--- config.mk ---
export PLATFORM = ihp-sg13g2
export DESIGN_NAME = hello_scroller
export DESIGN_NICKNAME = d
export VERILOG_FILES = /design/src/rtl/hello_scroller.sv
export SDC_FILE = /design/constraint.sdc
export NUM_CORES = 1
export LEC_CHECK = 0
export BUFFER_PORTS_ARGS = -buffer_cell sg13g2_buf_2
export CORE_ASPECT_RATIO = 1.25
export CORE_MARGIN = 20
export CORE_UTILIZATION = 55
export CTS_CLUSTER_DIAMETER = 60
export DETAILED_ROUTE_END_ITERATION = 8
export PLACE_DENSITY = 0.75
export SYNTH_ARGS = -nofsm -noshare
export SYNTH_HDL_FRONTEND = slang
export SYNTH_SLANG_ARGS = --single-unit
--- constraint.sdc ---
create_clock -name CLOCK_50 -period 2.4 [get_ports CLOCK_50]
set_input_delay 0.24 -clock CLOCK_50 [delete_from_list [all_inputs] [get_ports CLOCK_50]]
set_output_delay 0.24 -clock CLOCK_50 [all_outputs]
set_load 0.03 [all_outputs]
--- src/rtl/hello_scroller.sv ---
// Scrolling seven-segment message display: a writable character buffer viewed
// through an N_DIGITS-wide window whose offset advances on prescaler ticks or manual steps.
module hello_scroller #(
    parameter int N_DIGITS = 8,
    parameter int MSG_LEN  = 8,
    parameter int TICK_DIV = 50000000,
    parameter int AW       = $clog2(MSG_LEN)
) (
    input  logic                  CLOCK_50,
    input  logic                  RESETn,
    input  logic                  RUN,
    input  logic                  DIR,
    input  logic                  STEP,
    input  logic                  WR_EN,
    input  logic [AW-1:0]         WR_ADDR,
    input  logic [4:0]            WR_CHAR,
    output logic [7*N_DIGITS-1:0] HEX,
    output logic [AW-1:0]         POS,
    output logic                  TICK
);

    localparam int PW = $clog2(TICK_DIV);
    localparam logic [PW-1:0] PRE_LAST = PW'(TICK_DIV - 1);
    localparam logic [AW-1:0] OFF_LAST = AW'(MSG_LEN - 1);
    // Wide enough to hold offset + (N_DIGITS-1) before the modulo.
    localparam int IW = AW + 4;

    logic [PW-1:0]         pre_cnt_reg;
    logic [AW-1:0]         offset_reg;
    logic [AW-1:0]         offset_next;
    logic                  step_reg;
    logic                  step_rise;
    logic                  advance;
    logic [4:0]            buffer_reg [MSG_LEN];
    logic [7*N_DIGITS-1:0] hex_reg;
    logic [7*N_DIGITS-1:0] hex_next;

    function automatic logic [4:0] init_char(input int idx);
        logic [4:0] c;
        case (idx)
            0:       c = 5'h10;
            1:       c = 5'h0E;
            2:       c = 5'h11;
            3:       c = 5'h11;
            4:       c = 5'h00;
            default: c = 5'h13;
        endcase
        return c;
    endfunction

    function automatic logic [6:0] seg_decode(input logic [4:0] ch);
        logic [6:0] s;
        case (ch)
            5'h00:   s = 7'b0000001;
            5'h01:   s = 7'b1001111;
            5'h02:   s = 7'b0010010;
            5'h03:   s = 7'b0000110;
            5'h04:   s = 7'b1001100;
            5'h05:   s = 7'b0100100;
            5'h06:   s = 7'b0100000;
            5'h07:   s = 7'b0001111;
            5'h08:   s = 7'b0000000;
            5'h09:   s = 7'b0000100;
            5'h0A:   s = 7'b0001000;
            5'h0B:   s = 7'b1100000;
            5'h0C:   s = 7'b0110001;
            5'h0D:   s = 7'b1000010;
            5'h0E:   s = 7'b0110000;
            5'h0F:   s = 7'b0111000;
            5'h10:   s = 7'b1001000;
            5'h11:   s = 7'b1110001;
            5'h12:   s = 7'b0011000;
            default: s = 7'b1111111;
        endcase
        return s;
    endfunction

    // Free-running prescaler, independent of RUN.
    always_ff @(posedge CLOCK_50 or negedge RESETn) begin
        if (!RESETn) begin
            pre_cnt_reg <= '0;
        end else if (pre_cnt_reg == PRE_LAST) begin
            pre_cnt_reg <= '0;
        end else begin
            pre_cnt_reg <= pre_cnt_reg + 1'b1;
        end
    end

    assign TICK      = (pre_cnt_reg == PRE_LAST);
    assign step_rise = STEP & ~step_reg;
    assign advance   = RUN ? TICK : step_rise;

    always_comb begin
        offset_next = offset_reg;
        if (advance) begin
            if (!DIR) begin
                offset_next = (offset_reg == OFF_LAST) ? '0 : offset_reg + 1'b1;
            end else begin
                offset_next = (offset_reg == '0) ? OFF_LAST : offset_reg - 1'b1;
            end
        end
    end

    always_ff @(posedge CLOCK_50 or negedge RESETn) begin
        if (!RESETn) begin
            offset_reg <= '0;
            step_reg   <= 1'b0;
        end else begin
            offset_reg <= offset_next;
            step_reg   <= STEP;
        end
    end

    // Reset reloads the default message, so the buffer lives in flops.
    always_ff @(posedge CLOCK_50 or negedge RESETn) begin
        if (!RESETn) begin
            for (int a = 0; a < MSG_LEN; a++) begin
                buffer_reg[a] <= init_char(a);
            end
        end else if (WR_EN && (int'(WR_ADDR) < MSG_LEN)) begin
            buffer_reg[WR_ADDR] <= WR_CHAR;
        end
    end

    genvar gi;
    generate
        for (gi = 0; gi < N_DIGITS; gi++) begin : g_digit
            logic [IW-1:0] sum;
            logic [AW-1:0] idx;
            assign sum = {4'b0000, offset_reg} + IW'(N_DIGITS - 1 - gi);
            assign idx = AW'(sum % IW'(MSG_LEN));
            assign hex_next[7*gi +: 7] = seg_decode(buffer_reg[idx]);
        end
    endgenerate

    always_ff @(posedge CLOCK_50 or negedge RESETn) begin
        if (!RESETn) begin
            hex_reg <= '1;
        end else begin
            hex_reg <= hex_next;
        end
    end

    assign HEX = hex_reg;
    assign POS = offset_reg;

endmodule

--- ihp-sg13g2_excerpts/config.mk ---
# From ihp-sg13g2/config.mk (excerpt)
# A value set with ?= is a default, which the design's own settings replace.
export DONT_USE_CELLS += \
sg13g2_lgcp_1 \
sg13g2_sighold \
sg13g2_slgcp_1 \
sg13g2_dfrbp_2
export IO_PLACER_V ?= Metal2
export IO_PLACER_H ?= Metal3
export MIN_ROUTING_LAYER    ?= Metal2
export MAX_ROUTING_LAYER    ?= Metal5
--- ihp-sg13g2_excerpts/tech.lef ---
# From ihp-sg13g2/lef/sg13g2_tech.lef (excerpt)
LAYER Metal1
  TYPE ROUTING ;
  DIRECTION HORIZONTAL ;
  PITCH 0.42 ;
  WIDTH 0.16 ;
END Metal1
LAYER Metal2
  TYPE ROUTING ;
  DIRECTION VERTICAL ;
  PITCH 0.48 ;
  WIDTH 0.20 ;
END Metal2
LAYER Metal3
  TYPE ROUTING ;
  DIRECTION HORIZONTAL ;
  PITCH 0.42 ;
  WIDTH 0.20 ;
END Metal3
LAYER Metal4
  TYPE ROUTING ;
  DIRECTION VERTICAL ;
  PITCH 0.48 ;
  WIDTH 0.20 ;
END Metal4
LAYER Metal5
  TYPE ROUTING ;
  DIRECTION HORIZONTAL ;
  PITCH 0.42 ;
  WIDTH 0.20 ;
END Metal5
# From ihp-sg13g2/lef/sg13g2_stdcell.lef (excerpt)
SITE CoreSite
  CLASS CORE ;
  SIZE 0.48 BY 3.78 ;
END CoreSite
--- ihp-sg13g2_excerpts/setRC.tcl ---
# From ihp-sg13g2/setRC.tcl (excerpt)
# kohm/um and pF/um, for estimates until the routed wires are extracted.
set_layer_rc -layer Metal2 -resistance 2.53519E-03 -capacitance 1.69121E-04
set_layer_rc -layer Metal3 -resistance 1.54329E-03 -capacitance 1.82832E-04
set_layer_rc -layer Metal4 -resistance 6.31424E-04 -capacitance 1.66454E-04
set_layer_rc -layer Metal5 -resistance 6.84051E-04 -capacitance 8.57431E-05
set_wire_rc -signal -resistance 2.07259E-03 -capacitance 1.73072E-04
set_wire_rc -clock -resistance 2.48603E-03 -capacitance 1.44812E-04
--- ihp-sg13g2_excerpts/cells.lib ---
/* Excerpt of the cell library that the flow read, with its values unchanged. Cells: for some kinds
   of gate, the type with the most instances after synthesis of run 1. It also covers part of the
   worst setup path after synthesis of run 1. Some of that path's arcs have their delay table, with
   only the index points near the path's slews and loads. Of an arc's conditions, only those that
   set its delay on the path are kept. The other tables are samples, cut to their first index
   points. Everything else is left out. */
/* ihp-sg13g2/lib/sg13g2_stdcell_typ_1p20V_25C.lib */
library (sg13g2_stdcell_typ_1p20V_25C) {
  delay_model : table_lookup;
  capacitive_load_unit (1,pf);
  leakage_power_unit : "1pW";
  time_unit : "1ns";
  voltage_unit : "1V";
  nom_temperature : 25;
  nom_voltage : 1.2;
  operating_conditions (sg13g2_stdcell_typ_1p20V_25C) {
    process : 1;
    temperature : 25;
    voltage : 1.2;
  }
  power_lut_template (POWER_7x7ds1) {
    variable_1 : input_transition_time;
    variable_2 : total_output_net_capacitance;
  }
  lu_table_template (TIMING_DELAY_7x7ds1) {
    variable_1 : input_net_transition;
    variable_2 : total_output_net_capacitance;
  }
  power_lut_template (passive_POWER_7x1ds1) {
    variable_1 : input_transition_time;
  }
  cell (sg13g2_a221oi_1) {
    area : 14.5152;
    pin (Y) {
      direction : "output";
      function : "!((A1*A2)+(B1*B2)+C1)";
      timing () {
        related_pin : "A2";
        timing_sense : negative_unate;
        timing_type : combinational;
        when : "(A1 * !B1 * !B2 * !C1)";
        cell_fall (TIMING_DELAY_7x7ds1) {
          index_1 ("0.0186, 0.0966, 0.174");
          index_2 ("0.001, 0.0234");
          values ( \
            "0.0552026, 0.155315", \
            "0.0883934, 0.192661", \
            "0.112074, 0.226075" \
          );
        }
      }
    }
    pin (A1) {
      direction : "input";
      capacitance : 0.00296655;
    }
    pin (A2) {
      direction : "input";
      capacitance : 0.00300247;
    }
    pin (B1) {
      direction : "input";
      capacitance : 0.00292453;
    }
    pin (B2) {
      direction : "input";
      capacitance : 0.00302059;
    }
    pin (C1) {
      direction : "input";
      capacitance : 0.0028559;
    }
  }
  cell (sg13g2_buf_2) {
    area : 9.072;
    pin (X) {
      direction : "output";
      function : "A";
      timing () {
        related_pin : "A";
        timing_sense : positive_unate;
        timing_type : combinational;
        cell_rise (TIMING_DELAY_7x7ds1) {
          index_1 ("0.0186, 0.0966, 0.174");
          index_2 ("0.001, 0.0468, 0.078");
          values ( \
            "0.0560683, 0.126202, 0.169967", \
            "0.0935084, 0.164723, 0.20844", \
            "0.117733, 0.190429, 0.234213" \
          );
        }
        cell_fall (TIMING_DELAY_7x7ds1) {
          index_1 ("0.0186, 0.0966");
          index_2 ("0.001, 0.0468, 0.078");
          values ( \
            "0.0610477, 0.122568, 0.157706", \
            "0.0973287, 0.160149, 0.195372" \
          );
        }
      }
    }
    pin (A) {
      direction : "input";
      capacitance : 0.00261926;
    }
  }
  cell (sg13g2_dfrbpq_1) {
    area : 48.9888;
    cell_leakage_power : 510.516;
    pin (Q) {
      direction : "output";
      function : "IQ";
      timing () {
        related_pin : "CLK";
        timing_sense : non_unate;
        timing_type : rising_edge;
        cell_rise (TIMING_DELAY_7x7ds1) {
          index_1 ("0.0186, 0.0966");
          index_2 ("0.0234, 0.039");
          values ( \
            "0.221556, 0.264872", \
            "0.259702, 0.303134" \
          );
        }
      }
    }
    pin (CLK) {
      direction : "input";
      capacitance : 0.00276968;
      internal_power () {
        rise_power (passive_POWER_7x1ds1) {
          index_1 ("0.0186, 0.0966, 0.174");
          values ( \
            "0.0110468, 0.0106605, 0.0106869" \
          );
        }
      }
    }
    pin (D) {
      direction : "input";
      capacitance : 0.00141962;
    }
    pin (RESET_B) {
      direction : "input";
      capacitance : 0.00508666;
    }
    ff (IQ,IQN) {
      clear : "RESET_B'";
      clocked_on : "CLK";
      next_state : "D";
    }
  }
  cell (sg13g2_inv_1) {
    area : 5.4432;
    cell_leakage_power : 63.0032;
    pin (Y) {
      direction : "output";
      function : "!(A)";
    }
    pin (A) {
      direction : "input";
      capacitance : 0.00286745;
    }
  }
  cell (sg13g2_mux2_1) {
    area : 18.144;
    pin (X) {
      direction : "output";
      function : "(!S*A0)+(S*A1)";
      timing () {
        related_pin : "S";
        timing_sense : negative_unate;
        timing_type : combinational;
        when : "(A0 * !A1)";
        cell_fall (TIMING_DELAY_7x7ds1) {
          index_1 ("0.0186, 0.0966, 0.174");
          index_2 ("0.001, 0.0234, 0.039");
          values ( \
            "0.138607, 0.204684, 0.240811", \
            "0.171992, 0.237997, 0.274246", \
            "0.193266, 0.259153, 0.295551" \
          );
        }
      }
    }
    pin (A0) {
      direction : "input";
      capacitance : 0.00278055;
    }
    pin (A1) {
      direction : "input";
      capacitance : 0.00288461;
    }
    pin (S) {
      direction : "input";
      capacitance : 0.00505031;
    }
  }
  cell (sg13g2_nor4_1) {
    area : 10.8864;
    pin (Y) {
      direction : "output";
      function : "!(A+B+C+D)";
      timing () {
        related_pin : "B";
        timing_sense : negative_unate;
        timing_type : combinational;
        cell_rise (TIMING_DELAY_7x7ds1) {
          index_1 ("0.0186, 0.0966");
          index_2 ("0.001, 0.0234");
          values ( \
            "0.110973, 0.377816", \
            "0.136035, 0.404107" \
          );
        }
      }
    }
    pin (A) {
      direction : "input";
      capacitance : 0.00298675;
    }
    pin (B) {
      direction : "input";
      capacitance : 0.003003;
    }
    pin (C) {
      direction : "input";
      capacitance : 0.00297233;
    }
    pin (D) {
      direction : "input";
      capacitance : 0.00283259;
    }
  }
  cell (sg13g2_o21ai_1) {
    area : 9.072;
    cell_leakage_power : 126.64;
    pin (Y) {
      direction : "output";
      function : "!((A1+A2)*B1)";
      internal_power () {
        related_pin : "B1";
        rise_power (POWER_7x7ds1) {
          index_1 ("0.0186, 0.0966");
          index_2 ("0.001, 0.0234, 0.039");
          values ( \
            "0.00172614, 0.00224959, 0.00224182", \
            "0.00156982, 0.00200902, 0.00204874" \
          );
        }
      }
    }
    pin (A1) {
      direction : "input";
      capacitance : 0.00337155;
    }
    pin (A2) {
      direction : "input";
      capacitance : 0.0033406;
    }
    pin (B1) {
      direction : "input";
      capacitance : 0.00320963;
    }
  }
}
# == Yosys cells after proc, flatten, opt, wreduce, memory -nomap -nowiden ==
# Memories as Yosys holds them, arrays and structs flattened. A register that Yosys moved wholly into a read port is not among the register bits.
# Cells that the tools add are included.
# totals
reg_bits,70
mem_bits_ro,1792
elab_cells,94
n_memories,8
# memory_table
name,words,width,read_ports,rd_clocked_by_memory_dff,wr,line,rtl
(name not given),32,7,1,1,0,53,case (ch)
(name not given),32,7,1,1,0,53,
(name not given),32,7,1,1,0,53,
(name not given),32,7,1,1,0,53,
(name not given),32,7,1,1,0,53,
(name not given),32,7,1,1,0,53,
+2 memories,n/a,n/a,n/a,n/a,n/a,n/a,
# op_classes
add_sub_neg,10
n_lt_le_gt_ge,10
eq_ne,2
muxes,32
bitwise,11
reduce_logical,10
# ops
cell,n
$bmux W5 S3,8
$mux W5,17
$bwmux W40,1
$ge A4 B4 Y1 const B,9
$not A3 Y4,9
$add A26 B1 Y26 const B,1
$eq A26 B26 Y1 const B,1
$mux W26,1
$demux W5 S3,1
$add A3 B3 Y3 const B,4
$mux W3,3
$logic_not A1 Y1,8
$add A3 B1 Y3 const B,2
$add A3 B2 Y3 const B,2
$lt A4 B1 Y1 const B,1
$eq A3 B3 Y1 const B,1
$logic_not A3 Y1,1
$sub A3 B1 Y3 const B,1
$and A1 B1 Y1,1
$logic_and A1 B1 Y1,1
$mux W1,1
$not A1 Y1,1

# == Longest topological paths before layout ==
# Gate-level depths: netlist of run 1.
# logic_depth
word_depth,6
depth_mapped,11
mapped_depth_nobuf,7

# == Worst setup path before layout of run 1 ==
# OpenSTA, ideal clock, no wires.
# synth_timing
path_type,register -> register
from,register offset_reg[1] (netlist: POS[1])
to,register hex_reg[10] (netlist: HEX[10])
arrival_time_ns,1.437
setup_slack_ns,0.828
stages_incl_launch_ff,10
n_path_buf,4
synth_period_minus_slack_ns,1.572
path_cell_list,dfrbpq_1 buf_8 buf_4 buf_2 mux2_1 mux4_1 buf_2 nor4_1 a21o_1 a221oi_1
# synth_via
elab_chain_cells,5
# synth_rtl
element,line,rtl
"start, declared",29,logic [AW-1:0] offset_reg;
"start signal, assigned",109,offset_reg <= offset_next;
$add A3 B3 Y3,130,"assign sum = {4'b0000, offset_reg} + IW'(N_DIGITS - 1 - gi);"
$not A3 Y4 (implied by the code),132,assign hex_next[7*gi +: 7] = seg_decode(buffer_reg[idx]);
$bmux W5 S3,132,
$mux W5 (implied by the code) (2 in series),132,
"end, declared",35,logic [7*N_DIGITS-1:0] hex_reg;
# Every way passes these cells. The select of a mux whose other input is x is not followed.
# A chain may end at the register's enable or synchronous reset.

# == Worst setup path after layout of run 1 ==
# layout_timing
from,register offset_reg[0] (netlist: POS[0])
to,register hex_reg[10] (netlist: HEX[10])
# The elaborated chain is that of the path after synthesis.

# == Use of the excerpt's cells after synthesis of run 1 ==
# synth_cells_by_type
lib_cell,n,area_um2
dfrbpq_1,126,6172.6
inv_1,96,522.5
o21ai_1,88,798.3
mux2_1,55,997.9
buf_2,42,381.0
a221oi_1,20,290.3
nor4_1,4,43.5
other types (29),582,6887.0
all cells,1013,16093.2

# == Slew, load and delay along the worst setup path after synthesis of run 1 ==
# OpenSTA, ideal clock, no wires.
# synth_path_start
path_type,register -> register
launch_clock_arrival_ns,0.0000
# synth_path_arcs
lib_cell,pins,edge_in_out,input_slew_ns,output_load_pF,cell_delay_ns,t_out_ns
dfrbpq_1,CLK to Q,rise to rise,0.0000,0.0387,0.2549,0.2549
buf_8,A to X,rise to rise,0.1644,0.0411,0.1316,0.3865
buf_4,A to X,rise to rise,0.0400,0.0282,0.1046,0.4911
buf_2,A to X,rise to rise,0.0457,0.0327,0.1179,0.6090
mux2_1,S to X,rise to fall,0.0772,0.0055,0.1771,0.7861
mux4_1,A3 to X,fall to fall,0.0429,0.0127,0.2235,1.0096
buf_2,A to X,fall to fall,0.0689,0.0298,0.1237,1.1333
nor4_1,B to Y,fall to rise,0.0583,0.0027,0.1440,1.2773
a21o_1,B1 to X,rise to rise,0.1128,0.0030,0.0976,1.3749
a221oi_1,A2 to Y,rise to fall,0.0297,0.0014,0.0618,1.4368
# synth_capture
arrival_time_ns,1.4368
t_required_ns,2.2645
setup_slack_ns,0.8277

==> results by stage, run 1 <==
Placement:
- The global placement routability congestion is around 0.48.
- The total of buffers placed on input and output ports is 73.
- The worst setup slack after placement is between 300 and 400 ps.
- Once placement finished, the instance area stood at 16550 um2.
- The HPWL after detailed placement is ~23000 um.

Synthesis:
- The post-synthesis compound-gate area fraction is ~14%.
- The post-synthesis net count is about 1000.
- The number of distinct library cell variants in the gate-level netlist after synthesis is 36.
- The share of the yosys chip area belonging to registers is between 30% and 40%.
- After synthesis, the largest area contributor takes up a little under two fifths of total cell area.
- Synthesis inferred about 130 register bits.
- Summing the areas of all xor and xnor instances in the mapped netlist gives roughly 3.9% of the synthesized area.
- For this run, the number of Yosys warnings is 1.
- Of all cell types, the one taking the most synthesized area is sg13g2_dfrbpq_1.
- The synthesized netlist devotes between 10% and 20% of its cell area to simple gates.
- Synthesis handed over a netlist of between 1000 and 1500 instances.
- Ranked by total cell area, the synthesized netlist is headed by sg13g2_dfrbpq_1 (38%), sg13g2_mux4_1 (11%), sg13g2_mux2_1 (6.2%).
- The main combinational cell family by area after synthesis is multiplexers.
- The prevailing post-synth register cell is sg13g2_dfrbpq_1.
- The mean instance size in the synthesized netlist is between 15 and 20 um2.
- After synthesis the cells add up to 16090 um2.
- The post-synthesis mux area share is between 10% and 20%.

Setup path:
- The kind of end point of the critical path is a flip-flop.
- In this run the worst path has a maximum fanout of 8.
- The launching element type of the critical path is a flip-flop.
- For the worst setup path, the data required time is roughly 2600 ps.
- The most critical setup path has its startpoint at POS[0].
- The arrival time of data at the critical path endpoint is approximately 2300 ps.
- The setup path with the least slack is of type reg -> reg.
- The startpoint identified for the worst register-to-register timing path is POS[0].

Floorplan:
- The effective utilization at floorplan is around 57%.
- The tapcell count is 0.
- The die is slightly below 200 um wide.
- The vertical extent of the die is between 200 and 250 um.
- After floorplanning, the core was sized to cover ~28000 um2.
- After floorplanning, the core was divided into 49 placement rows.
- The floorplan step defined a die boundary enclosing ~45000 um2.
- The I/O pin count is 74.

Drt:
- After the first detailed-routing iteration, the DRC count stood at around 480.
- The average via count per standard cell is 6.651.
- The number of iterations in the first detailed-routing pass is 4.
- Dividing the detail-routed wire length by the instance count gives between 20 and 30 um.
- The final route contains around 7600 vias.
- The number of nets with antenna violations after routing is 0.
- The number of DRC violations after detailed routing is 0.
- Summed over all layers, the routed wires come to approximately 30000 um.

Global routing:
- The overflow left after global routing is 0.
- The first global-routing pass estimated ~47000 um of wire.
- The number of antenna violations at the first check in global routing is 0.
- The maximum number of pins on one net before global-route repair is 17.
- The via count of the first global-routing pass was between 7000 and 8000.
- The global router's overall resource usage is between 8 and 9%.

Timing:
- Setup violations remaining at the end of the flow were counted as 0.
- Once routing completed, OpenROAD measured the worst setup slack at around 350 ps.
- Headroom to the max-slew limit came out at ~76%.
- The number of max-fanout violations in the final report was 1.
- The sum of negative setup slack is 0 ps.
- The final max-slew violation count came to 0.
- The final count of hold timing violations is 0.
- Setup repair after global routing left no endpoint under its margin.
- The shortest period the worst path allows is ~2000 ps.
- Across the routed clock network, the largest skew measured is about 18 ps.
- The maximum achievable frequency is 488.0 MHz.
- The pin slew with the least headroom to its limit is 607.8 ps.
- Of the available clock period, the critical path in the final layout requires 85.39%.

Hold path:
- The worst hold path begins at WR_CHAR[4].
- The worst hold-check path type is in -> reg.

Finish:
- The fraction of layout instances using a drive strength above 1 is 12.38%.
- From synthesis to final layout, the design area changed by 12.37%.
- The number of flip-flops in the largest register is 56.
- The count of inserted antenna diode cells is 0.
- At the end of the flow the core is filled with cells to 63.96%.
- The final instance area is 18080 um2.
- The number of nets in the final layout is about 1200.

Outcome:
- The final reports fail on fanout limit.
- The run finished, with violations left.

Clocking:
- No sink is reached through more buffers than the 3 on the longest clock path.
- Buffers inserted during clock tree synthesis total between 40 and 50.
- After clock tree synthesis, the clock-pin slew on the worst setup and hold paths is roughly 30 ps.
- TritonCTS built the clock tree.
- The post-cts sizing count is 0.
- The clock reaches the later pin of the worst-skew pair after between 300 and 400 ps.
- CTS placed an instance of sg13g2_buf_8 at the clock tree root.
- The H-tree was split into 5 levels.
- The clock sink count is between 100 and 150.

Run:
- The count of max-cap constraint violations is 0.
[cell usage in the layout (no fill, tap or decap)]
cell type | Yosys | routed
sg13g2_a21o_1 | 28 | 28
sg13g2_a21oi_1 | 74 | 74
sg13g2_a21oi_2 | 1 | 1
sg13g2_a221oi_1 | 20 | 20
sg13g2_a22oi_1 | 13 | 13
sg13g2_and2_1 | 34 | 34
sg13g2_and3_1 | 1 | 1
sg13g2_and4_1 | 3 | 3
sg13g2_buf_1 | 33 | 84
sg13g2_buf_16 | 0 | 16
sg13g2_buf_2 | 42 | 82
sg13g2_buf_8 | 3 | 33
sg13g2_dfrbpq_1 | 126 | 126
sg13g2_dlygate4sd3_1 | 0 | 1
sg13g2_inv_1 | 96 | 98
sg13g2_inv_2 | 1 | 1
sg13g2_mux2_1 | 55 | 55
sg13g2_mux4_1 | 48 | 48
sg13g2_nand2_1 | 85 | 85
sg13g2_nand2_2 | 1 | 1
sg13g2_nand2b_1 | 21 | 21
sg13g2_nand3_1 | 20 | 20
sg13g2_nand3b_1 | 7 | 7
sg13g2_nand4_1 | 10 | 10
sg13g2_nor2_1 | 87 | 87
sg13g2_nor2_2 | 2 | 2
sg13g2_nor2b_1 | 16 | 16
sg13g2_nor2b_2 | 3 | 3
sg13g2_nor3_1 | 23 | 23
sg13g2_nor3_2 | 1 | 1
sg13g2_nor4_1 | 4 | 4
sg13g2_nor4_2 | 1 | 1
sg13g2_o21ai_1 | 88 | 88
sg13g2_or2_1 | 8 | 8
sg13g2_or3_1 | 1 | 1
sg13g2_xnor2_1 | 27 | 27
sg13g2_xor2_1 | 16 | 16
[metrics by stage]
stage / std cells / hold slack [ps]
final: 1139 / 60.50
after global routing: 1139 / 64.05
after CTS: 1139 / 50.48
after detailed placement: 1087 / 276.4
after global placement: 1087 / 270.5
after floorplan: 1013 / 259.0
[per-layer routing]
metal   wire length (um)  global-route usage (%)
Metal5                 0                       0
Metal4              1205                       0
Metal3             12580                   13.41
Metal2             15990                   23.05
[synthesized netlist by cell type (all sizes together), types with 21 or more instances]
master  instances
xnor2          27
dfrbpq        126
nand2b         21
and2           34
nor3           24
o21ai          88
nand2          86
buf            92
mux4           48
inv            97
nor2           89
mux2           55
a21oi          75
a21o           28
[cell families after synthesis]
| kind of cell | after synthesis |
|---|---|
| multiplexers | 103 |
| buffers and inverters | 189 |
| AO/OA/AOI/OAI | 224 |
| flip-flops | 126 |
| AND/OR/NAND/NOR | 328 |
| XOR/XNOR | 43 |
[critical path: stages (launching register included)]
cell and delay (ps):
sg13g2_dfrbpq_1 250, sg13g2_buf_1 250, sg13g2_buf_1 270, sg13g2_buf_1 290, sg13g2_mux4_1 390, sg13g2_inv_1 140
sg13g2_nor4_1 60, sg13g2_a21o_1 120, sg13g2_a221oi_1 140
[what timing repair did]
action / CTS / global route
endpoints found under the hold margin: 1 / 0
setup buffers: 0 / 0
setup endpoints to repair: 0 / 0
hold buffers: 1 / 0
[path summary, 6_finish.rpt]
check / end / slack (ps) / depth (start not counted)
max: HEX[10] / 350 / 8
min: buffer_reg[4] / 60 / 2
max reg2reg: HEX[10] / 350 / 8
min reg2reg: pre_cnt_reg[6] / 280 / 1
max in group asynchronous: HEX[33] / 1510 / 4
min in group asynchronous: pre_cnt_reg[1] / 150 / 1
[final cells by class]
| class | count | area (um2) |
|---|---|---|
| fill | 1386 | 10190 |
| clock buffer | 49 | 1504 |
| timing repair buffer | 167 | 1370 |
| sequential | 126 | 6173 |
| inverter | 97 | 529.8 |
| multi-input combinational | 698 | 8497 |
| clock inverter | 2 | 10.89 |
Power of run 1 is left out: the tool's default activity adds up to more than one toggle a clock period on the data nets, which glitch-free logic cannot reach.
==> run 2: changes to the inputs <==
Settings changed: CELL_PAD_IN_SITES_DETAIL_PLACEMENT set to 0, CELL_PAD_IN_SITES_GLOBAL_PLACEMENT set to 2, CORE_UTILIZATION 55 to 44, PLACE_DENSITY 0.75 to unset, PLACE_DENSITY_LB_ADDON set to 0.1.
==> run 2 against run 1 <==
  * The flow still finishes with violations (fanout limit)
  * Die area up 20%
  * Utilization down 13 points
  * Sequential share of layout area down 0.051 points
  * Via count down 2.5%
  * Fmax up 1.4%
  * Register-to-register slack better by 30 ps
==> results by stage, run 2 (same netlist as run 1, synthesis figures left out) <==
Setup path:
- The most used cell along the critical path is sg13g2_buf_1.
- The data required time of the worst path came to 2630 ps (about the same).
- The arrival time of data at the critical path endpoint came to 2250 ps (-30 ps).
- The kind of end point of the critical path is a flip-flop.
- The worst register-to-register path ends at HEX[37].
- The number of cell instances on the worst register-to-register path is 10 (+2).
- The setup slack of the most critical reg-to-reg path is 380 ps (+30 ps).
- The start point of the critical path is POS[1].
- The type of the worst setup path is reg -> reg.
- The startpoint identified for the worst register-to-register timing path is POS[1].
- Among all stages on the critical path, the largest delay is contributed by sg13g2_dfrbpq_1.
- The delay of the slowest cell on the worst path is 280 ps (-110 ps).
- The largest fanout on the critical path is 8 (unchanged).
- STA classifies the critical path startpoint as a flip-flop.
- Traced cell by cell, the critical path runs through buf_2, buf_2, buf_1, buf_1, nand2_1, o21ai_1, mux4_1, buf_1, mux2_1, a221oi_1.

Timing:
- The pin slew with the least headroom to its limit came to 626.8 ps (+18.99 ps).
- The maximum achievable frequency is 494.7 MHz (+1.4%).
- The ratio of final minimum period to clock period is 84.23% (-1.2 points).
- The final count of hold timing violations is 0 (unchanged).
- The shortest period the worst path allows is 2022 ps (-27.82 ps).
- Setup repair after global routing left no endpoint under its margin.
- The relative max-transition margin is 75.00% (-0.76 points).
- The final worst clock skew is 10.43 ps (-7.634 ps).
- The number of max-fanout violations in the final report is 1 (unchanged).
- The final max-slew violation count is 0 (unchanged).
- The sum of negative setup slack came to 0 ps (unchanged).
- The number of endpoints failing setup at the final stage is 0 (unchanged).

Drt:
- The average via count per standard cell is 6.477 (-2.6%).
- The number of DRC violations after detailed routing is 0 (unchanged).
- The average wire per cell in the routed design was 28.14 um (+7.7%).
- The DRC marker count from the first detailed-route iteration was 453 (-6.4%).
- The number of iterations in the first detailed-routing pass is 4 (unchanged).
- The number of nets with antenna violations after routing is 0 (unchanged).
- The post-detailed-routing wire length is 32110 um (+7.9%).
- The detailed-route via count is 7390 (-2.5%).

Clocking:
- The number of H-tree branching levels is 5 (unchanged).
- The clock tree root driver cell is sg13g2_buf_8.
- The buffer count from post-CTS setup fixing is 0 (unchanged).
- The clock-pin slew on the worst setup and hold paths came to 30 ps (about the same).
- The buffer levels on the longest clock path was 3 (unchanged).
- The clock sink count was 126 (unchanged).
- TritonCTS built the clock tree.
- The number of buffers created by CTS is 49 (unchanged).
- The insertion delay to the later sink of the worst-skew pair is 370 ps (about the same).

Global routing:
- The maximum number of pins on one net before global-route repair came to 17 (unchanged).
- The number of antenna violations at the first check in global routing was 0 (unchanged).
- The global-route track usage on Metal2 is 19.94% (-3.1 points).
- The first-pass GRT wire length was 49380 um (+5.6%).
- The global router's overall resource usage is 7.905% (-0.98 points).
- The routing layer with the top usage in global route is Metal2.
- The overflow left after global routing is 0 (unchanged).
- The global-route Metal3 utilization is 12.45% (-0.97 points).
- The via count of the first global-routing pass is 7509 (+3.5%).
- The fraction of Metal4 tracks used by global routing was 0.04916% (+0.049 points).

Floorplan:
- The tapcell count is 0 (unchanged).
- The effective utilization at floorplan is 45.30% (-12 points).
- The I/O pin count came to 74 (unchanged).
- The number of rows created at floorplan is 55 (+12%).
- The vertical extent of the die is 253.8 um (+9.8%).
- The standard cell core area is 35530 um2 (+26%).
- The overall die width is 211.1 um (+9.4%).
- The die outline area is 53570 um2 (+20%).

Hold path:
- In this run the most critical hold path is launched from WR_CHAR[4].
- The end point of the most critical hold path is buffer_reg[9].
- The hold-critical path depth was 2 (unchanged).
- The min-delay analysis places its worst path in the category in -> reg.

Outcome:
- The run finished, with violations left.
- The final reports fail on fanout limit.

Finish:
- The final-layout fill cell count was 2073 (+50%).
- The fraction of layout instances using a drive strength above 1 was 12.45% (+0.066 points).
- The number of nets in the final layout is 1155 (+0.17%).
- The top cell types in the final layout, fill and taps aside, are sg13g2_dfrbpq_1 (126), sg13g2_inv_1 (98), sg13g2_o21ai_1 (88).
- The number of flip-flops in the largest register is 56 (unchanged).
- Relative to the synthesized area, the layout overhead comes to 12.54%.
- The library cell used most frequently in the layout, excluding fill and tap cells, is sg13g2_dfrbpq_1.
- The count of inserted antenna diode cells is 0 (unchanged).
- The multi-input combinational cell area was 8497 um2 (unchanged).
- The area occupied by registers is 6173 um2 (unchanged).

Placement:
- The HPWL after detailed placement was 24660 um (+8.2%).
- The total of buffers placed on input and output ports is 73 (unchanged).
- The global placement routability congestion is 0.4897 (+2.3%).

Run:
- The count of max-cap constraint violations was 0 (unchanged).
run 2: cell types whose count changed in the layout (fill, tap and decap cells not counted), sizes merged:
| cell | before | now |
|---|---|---|
| buf | 215 | 217 |
run 2: metrics by stage:
stage	instance area (um2)	hold WS (ps)	util, %	cells	setup slack (ps)
2_1_floorplan	16090	259.0	-	1013	827.7
6_report	18110	54.32	50.98	1141	378.5
3_5_place_dp	16580	273.4	46.67	1089	424.9
4_1_cts	18110	39.64	50.98	1141	367.1
5_1_grt	18110	29.97	50.98	1141	224.0
3_3_place_gp	16580	271.1	46.67	1089	425.1
run 2: critical path: cells and delay by family, from the launching register on:
| family | cells | cell delay, ps |
|---|---|---|
| DFF | 1 | 280 |
| AOI/OAI and AO/OA | 2 | 220 |
| muxes | 2 | 460 |
| and+or+nand+nor | 1 | 80 |
| buffers and inverters | 5 | 840 |
run 2: layout make-up:
type / instances / area share, %
Multi-Input combinational cell: 698 / 46.91
Sequential cell: 126 / 34.08
Clock buffer: 49 / 8.305
Timing Repair Buffer: 169 / 7.714
Inverter: 97 / 2.925
Clock inverter: 2 / 0.06011
run 2: how the worst max path moves through the flow:
stage / end / slack, ps / depth (start not counted)
after global routing: HEX[48] / 220 / 11
after global placement: HEX[49] / 430 / 8
after CTS: TICK / 370 / 5
after detailed placement: HEX[0] / 420 / 8
after floorplan: HEX[10] / 830 / 9
final: HEX[37] / 380 / 10
run 2: what timing repair did:
action | 4_1_cts | 5_1_grt
endpoints found under the setup margin | 0 | 0
hold buffers | 1 | 0
gates resized for setup | 0 | 0
hold endpoints to repair | 1 | 0
run 2: metal layers:
metal	routed length [um]	vias up	share of wire [%]
Metal1	-	3872	-
Metal2	17370	3434	54
Metal3	14070	84	44
Metal4	675	0	2.1
Metal5	0	-	0
Power of run 2 is left out for the same reason.
==> run 3: changes to the inputs <==
Settings changed: CORE_UTILIZATION 44 to 37.
Clock period 2.4 ns to 1.74 ns, I/O delays scaled along.
==> run 3 against run 2 <==
  * The flow still finishes with violations (fanout limit)
  * Utilization down 5.9 points
  * Sequential share of layout area fell by 1.6 points
  * Critical path depth fell by 3
  * Register-to-register slack got worse by 270 ps
  * Count of clock-buffer cells in the layout stayed put
==> results by stage, run 3 (same netlist as run 1, synthesis figures left out) <==
Finish:
- The number of flip-flops in the largest register came to 56 (unchanged).
- The final-layout fill cell count is 2571 (+24%).
- The number of nets in the final layout came to 1228 (+6.3%).
- The number of standard cells in the layout, taps in and fillers out was 1214 (+6.4%).
- The count of inserted antenna diode cells is 0 (unchanged).
- The most frequent standard cell in the layout excluding fill and tap cells is sg13g2_dfrbpq_1.
- The area growth from synthesis to final layout is 18.20%.
- The core occupancy in the finished layout was 45.03% (-5.9 points).
- The fraction of layout instances using a drive strength above 1 is 16.39% (+3.9 points).
- The multi-input combinational cell area came to 8562 um2 (+0.77%).
- The area occupied by registers came to 6176 um2 (about the same).
- The top cell types in the final layout, fill and taps aside, are sg13g2_dfrbpq_1 (124), sg13g2_buf_1 (117), sg13g2_buf_2 (100).

Global routing:
- The maximum number of pins on one net before global-route repair is 17 (unchanged).
- The number of antenna violations at the first check in global routing is 0 (unchanged).
- The via count of the first global-routing pass is 7812 (+4.0%).
- The global router's overall resource usage is 7.357% (-0.55 points).
- The overflow left after global routing is 0 (unchanged).
- The first-pass GRT wire length is 52530 um (+6.4%).

Floorplan:
- The tapcell count is 0 (unchanged).
- The overall die width is 226.5 um (+7.3%).
- The effective utilization at floorplan is 38.10% (-7.2 points).
- The die outline area came to 61890 um2 (+16%).
- The vertical extent of the die was 273.2 um (+7.6%).
- The standard cell core area came to 42240 um2 (+19%).
- The number of rows created at floorplan is 60 (+9.1%).
- The I/O pin count is 74 (unchanged).

Drt:
- The detailed-route via count is 7689 (+4.0%).
- The number of nets with antenna violations after routing is 0 (unchanged).
- The DRC marker count from the first detailed-route iteration is 414 (-8.6%).
- The number of DRC violations after detailed routing is 0 (unchanged).
- The average via count per standard cell is 6.334 (-2.2%).
- The post-detailed-routing wire length came to 34370 um (+7.0%).
- The number of iterations in the first detailed-routing pass is 4 (unchanged).
- The average wire per cell in the routed design came to 28.31 um (+0.58%).

Timing:
- The shortest period the worst path allows is 1628 ps (-393.1 ps).
- The final max-slew violation count is 0 (unchanged).
- The pin slew with the least headroom to its limit is 411.9 ps (-214.9 ps).
- The sum of negative setup slack is 0 ps (unchanged).
- The number of endpoints failing setup at the final stage is 0 (unchanged).
- The worst path setup slack after routing is 111.6 ps (-266.9 ps).
- The final worst clock skew is 15.83 ps (+5.392 ps).
- The final count of hold timing violations is 0 (unchanged).
- The number of max-fanout violations in the final report is 1 (unchanged).
- The ratio of final minimum period to clock period is 93.59% (+9.4 points).
- The relative max-transition margin is 83.57% (+8.6 points).
- Setup repair after global routing left no endpoint under its margin.
- The maximum achievable frequency was 614.1 MHz (+24%).

Setup path:
- The arrival time of data at the critical path endpoint is 1840 ps (-410 ps).
- Following the worst setup path forward leads to its endpoint at HEX[16].
- The number of cell instances on the worst register-to-register path is 7 (-3).
- The reg-to-reg critical path startpoint is POS[0].
- The largest fanout on the critical path is 5 (-3).
- The launching element type of the critical path is a flip-flop.
- The kind of end point of the critical path is a flip-flop.
- The data required time of the worst path is 1950 ps (-680 ps).
- The setup slack of the most critical reg-to-reg path is 110 ps (-270 ps).
- The most critical setup path has its startpoint at POS[0].
- The worst register-to-register path ends at HEX[16].
- The critical path is of the reg -> reg type.

Clocking:
- The CTS tree is built.
- The clock-pin slew on the worst setup and hold paths was 30 ps (about the same).
- The insertion delay to the later sink of the worst-skew pair is 380 ps (about the same).
- The number of H-tree branching levels is 5 (unchanged).
- The clock sink count is 126 (unchanged).
- The buffer levels on the longest clock path was 3 (unchanged).
- The number of buffers created by CTS was 49 (unchanged).
- The clock tree root driver cell is sg13g2_buf_8.

Placement:
- The number of cells in the design after placement is 1139 (+4.6%).
- The total of buffers placed on input and output ports came to 73 (unchanged).
- The global placement routability congestion is 0.4859 (-0.78%).
- The worst setup slack after placement is 2.806 ps (-422.1 ps).
- The HPWL after detailed placement is 26360 um (+6.9%).

Run:
- The count of max-cap constraint violations is 0 (unchanged).

Hold path:
- The tightest min-delay check is of the in -> reg type.
- The startpoint of the worst hold path is WR_CHAR[2].

Outcome:
- The final reports fail on fanout limit.
- The flow ran to the end, but the final reports show violations.
run 3: changes by cell type in the layout (fill, tap and decap cells not counted), moves of 5 or more:
cell	delta
sg13g2_buf_2	+19
sg13g2_buf_4	+6
sg13g2_a21oi_2	+5
sg13g2_a21oi_1	-5
sg13g2_buf_8	+12
sg13g2_buf_1	+32
run 3: timing repair:
action	in CTS	in global routing
pin swaps	1	3
gates cloned	0	0
setup buffers	3	16
hold endpoints to repair	12	0
endpoints found under the setup margin	2	41
gates resized for setup	2	31
hold buffers	5	0
run 3: layer usage:
layer	GRT usage, %	up-vias	wire length (um)
Metal2	17.67	3561	17900
Metal1	-	4025	-
Metal5	0	-	0
Metal4	0	0	494
Metal3	12.34	103	15970
run 3: critical path, cell delays in order (launching register included):
cell,delay [ps]
sg13g2_dfrbpq_1,250
sg13g2_nand2_1,120
sg13g2_xnor2_1,110
sg13g2_buf_1,230
sg13g2_mux4_1,340
sg13g2_and2_1,150
sg13g2_nand2b_1,100
sg13g2_a221oi_1,170
run 3: worst min path at each step:
stage	slack (ps)	end	depth (start not counted)
after floorplan	210	step_reg	0
after global placement	270	pre_cnt_reg[3]	1
after detailed placement	270	pre_cnt_reg[3]	1
after CTS	4	buffer_reg[32]	2
after global routing	4	buffer_reg[32]	2
final	20	buffer_reg[32]	2
run 3: through the flow:
| step | cell area [um2] | hold WS, ps |
|---|---|---|
| 4_1_cts | 18760 | 3.760 |
| 5_1_grt | 19020 | 4.112 |
| 2_1_floorplan | 16090 | 206.2 |
| 3_3_place_gp | 17140 | 271.1 |
| 3_5_place_dp | 17140 | 271.2 |
| 6_report | 19020 | 17.90 |
run 3: layout make-up:
type / instances / share of cell area (%)
Clock buffer: 49 / 7.907
Clock inverter: 2 / 0.05723
Inverter: 97 / 2.795
Multi-Input combinational cell: 698 / 45.01
Sequential cell: 126 / 32.47
Timing Repair Buffer: 242 / 11.76
Power of run 3 is left out for the same reason.
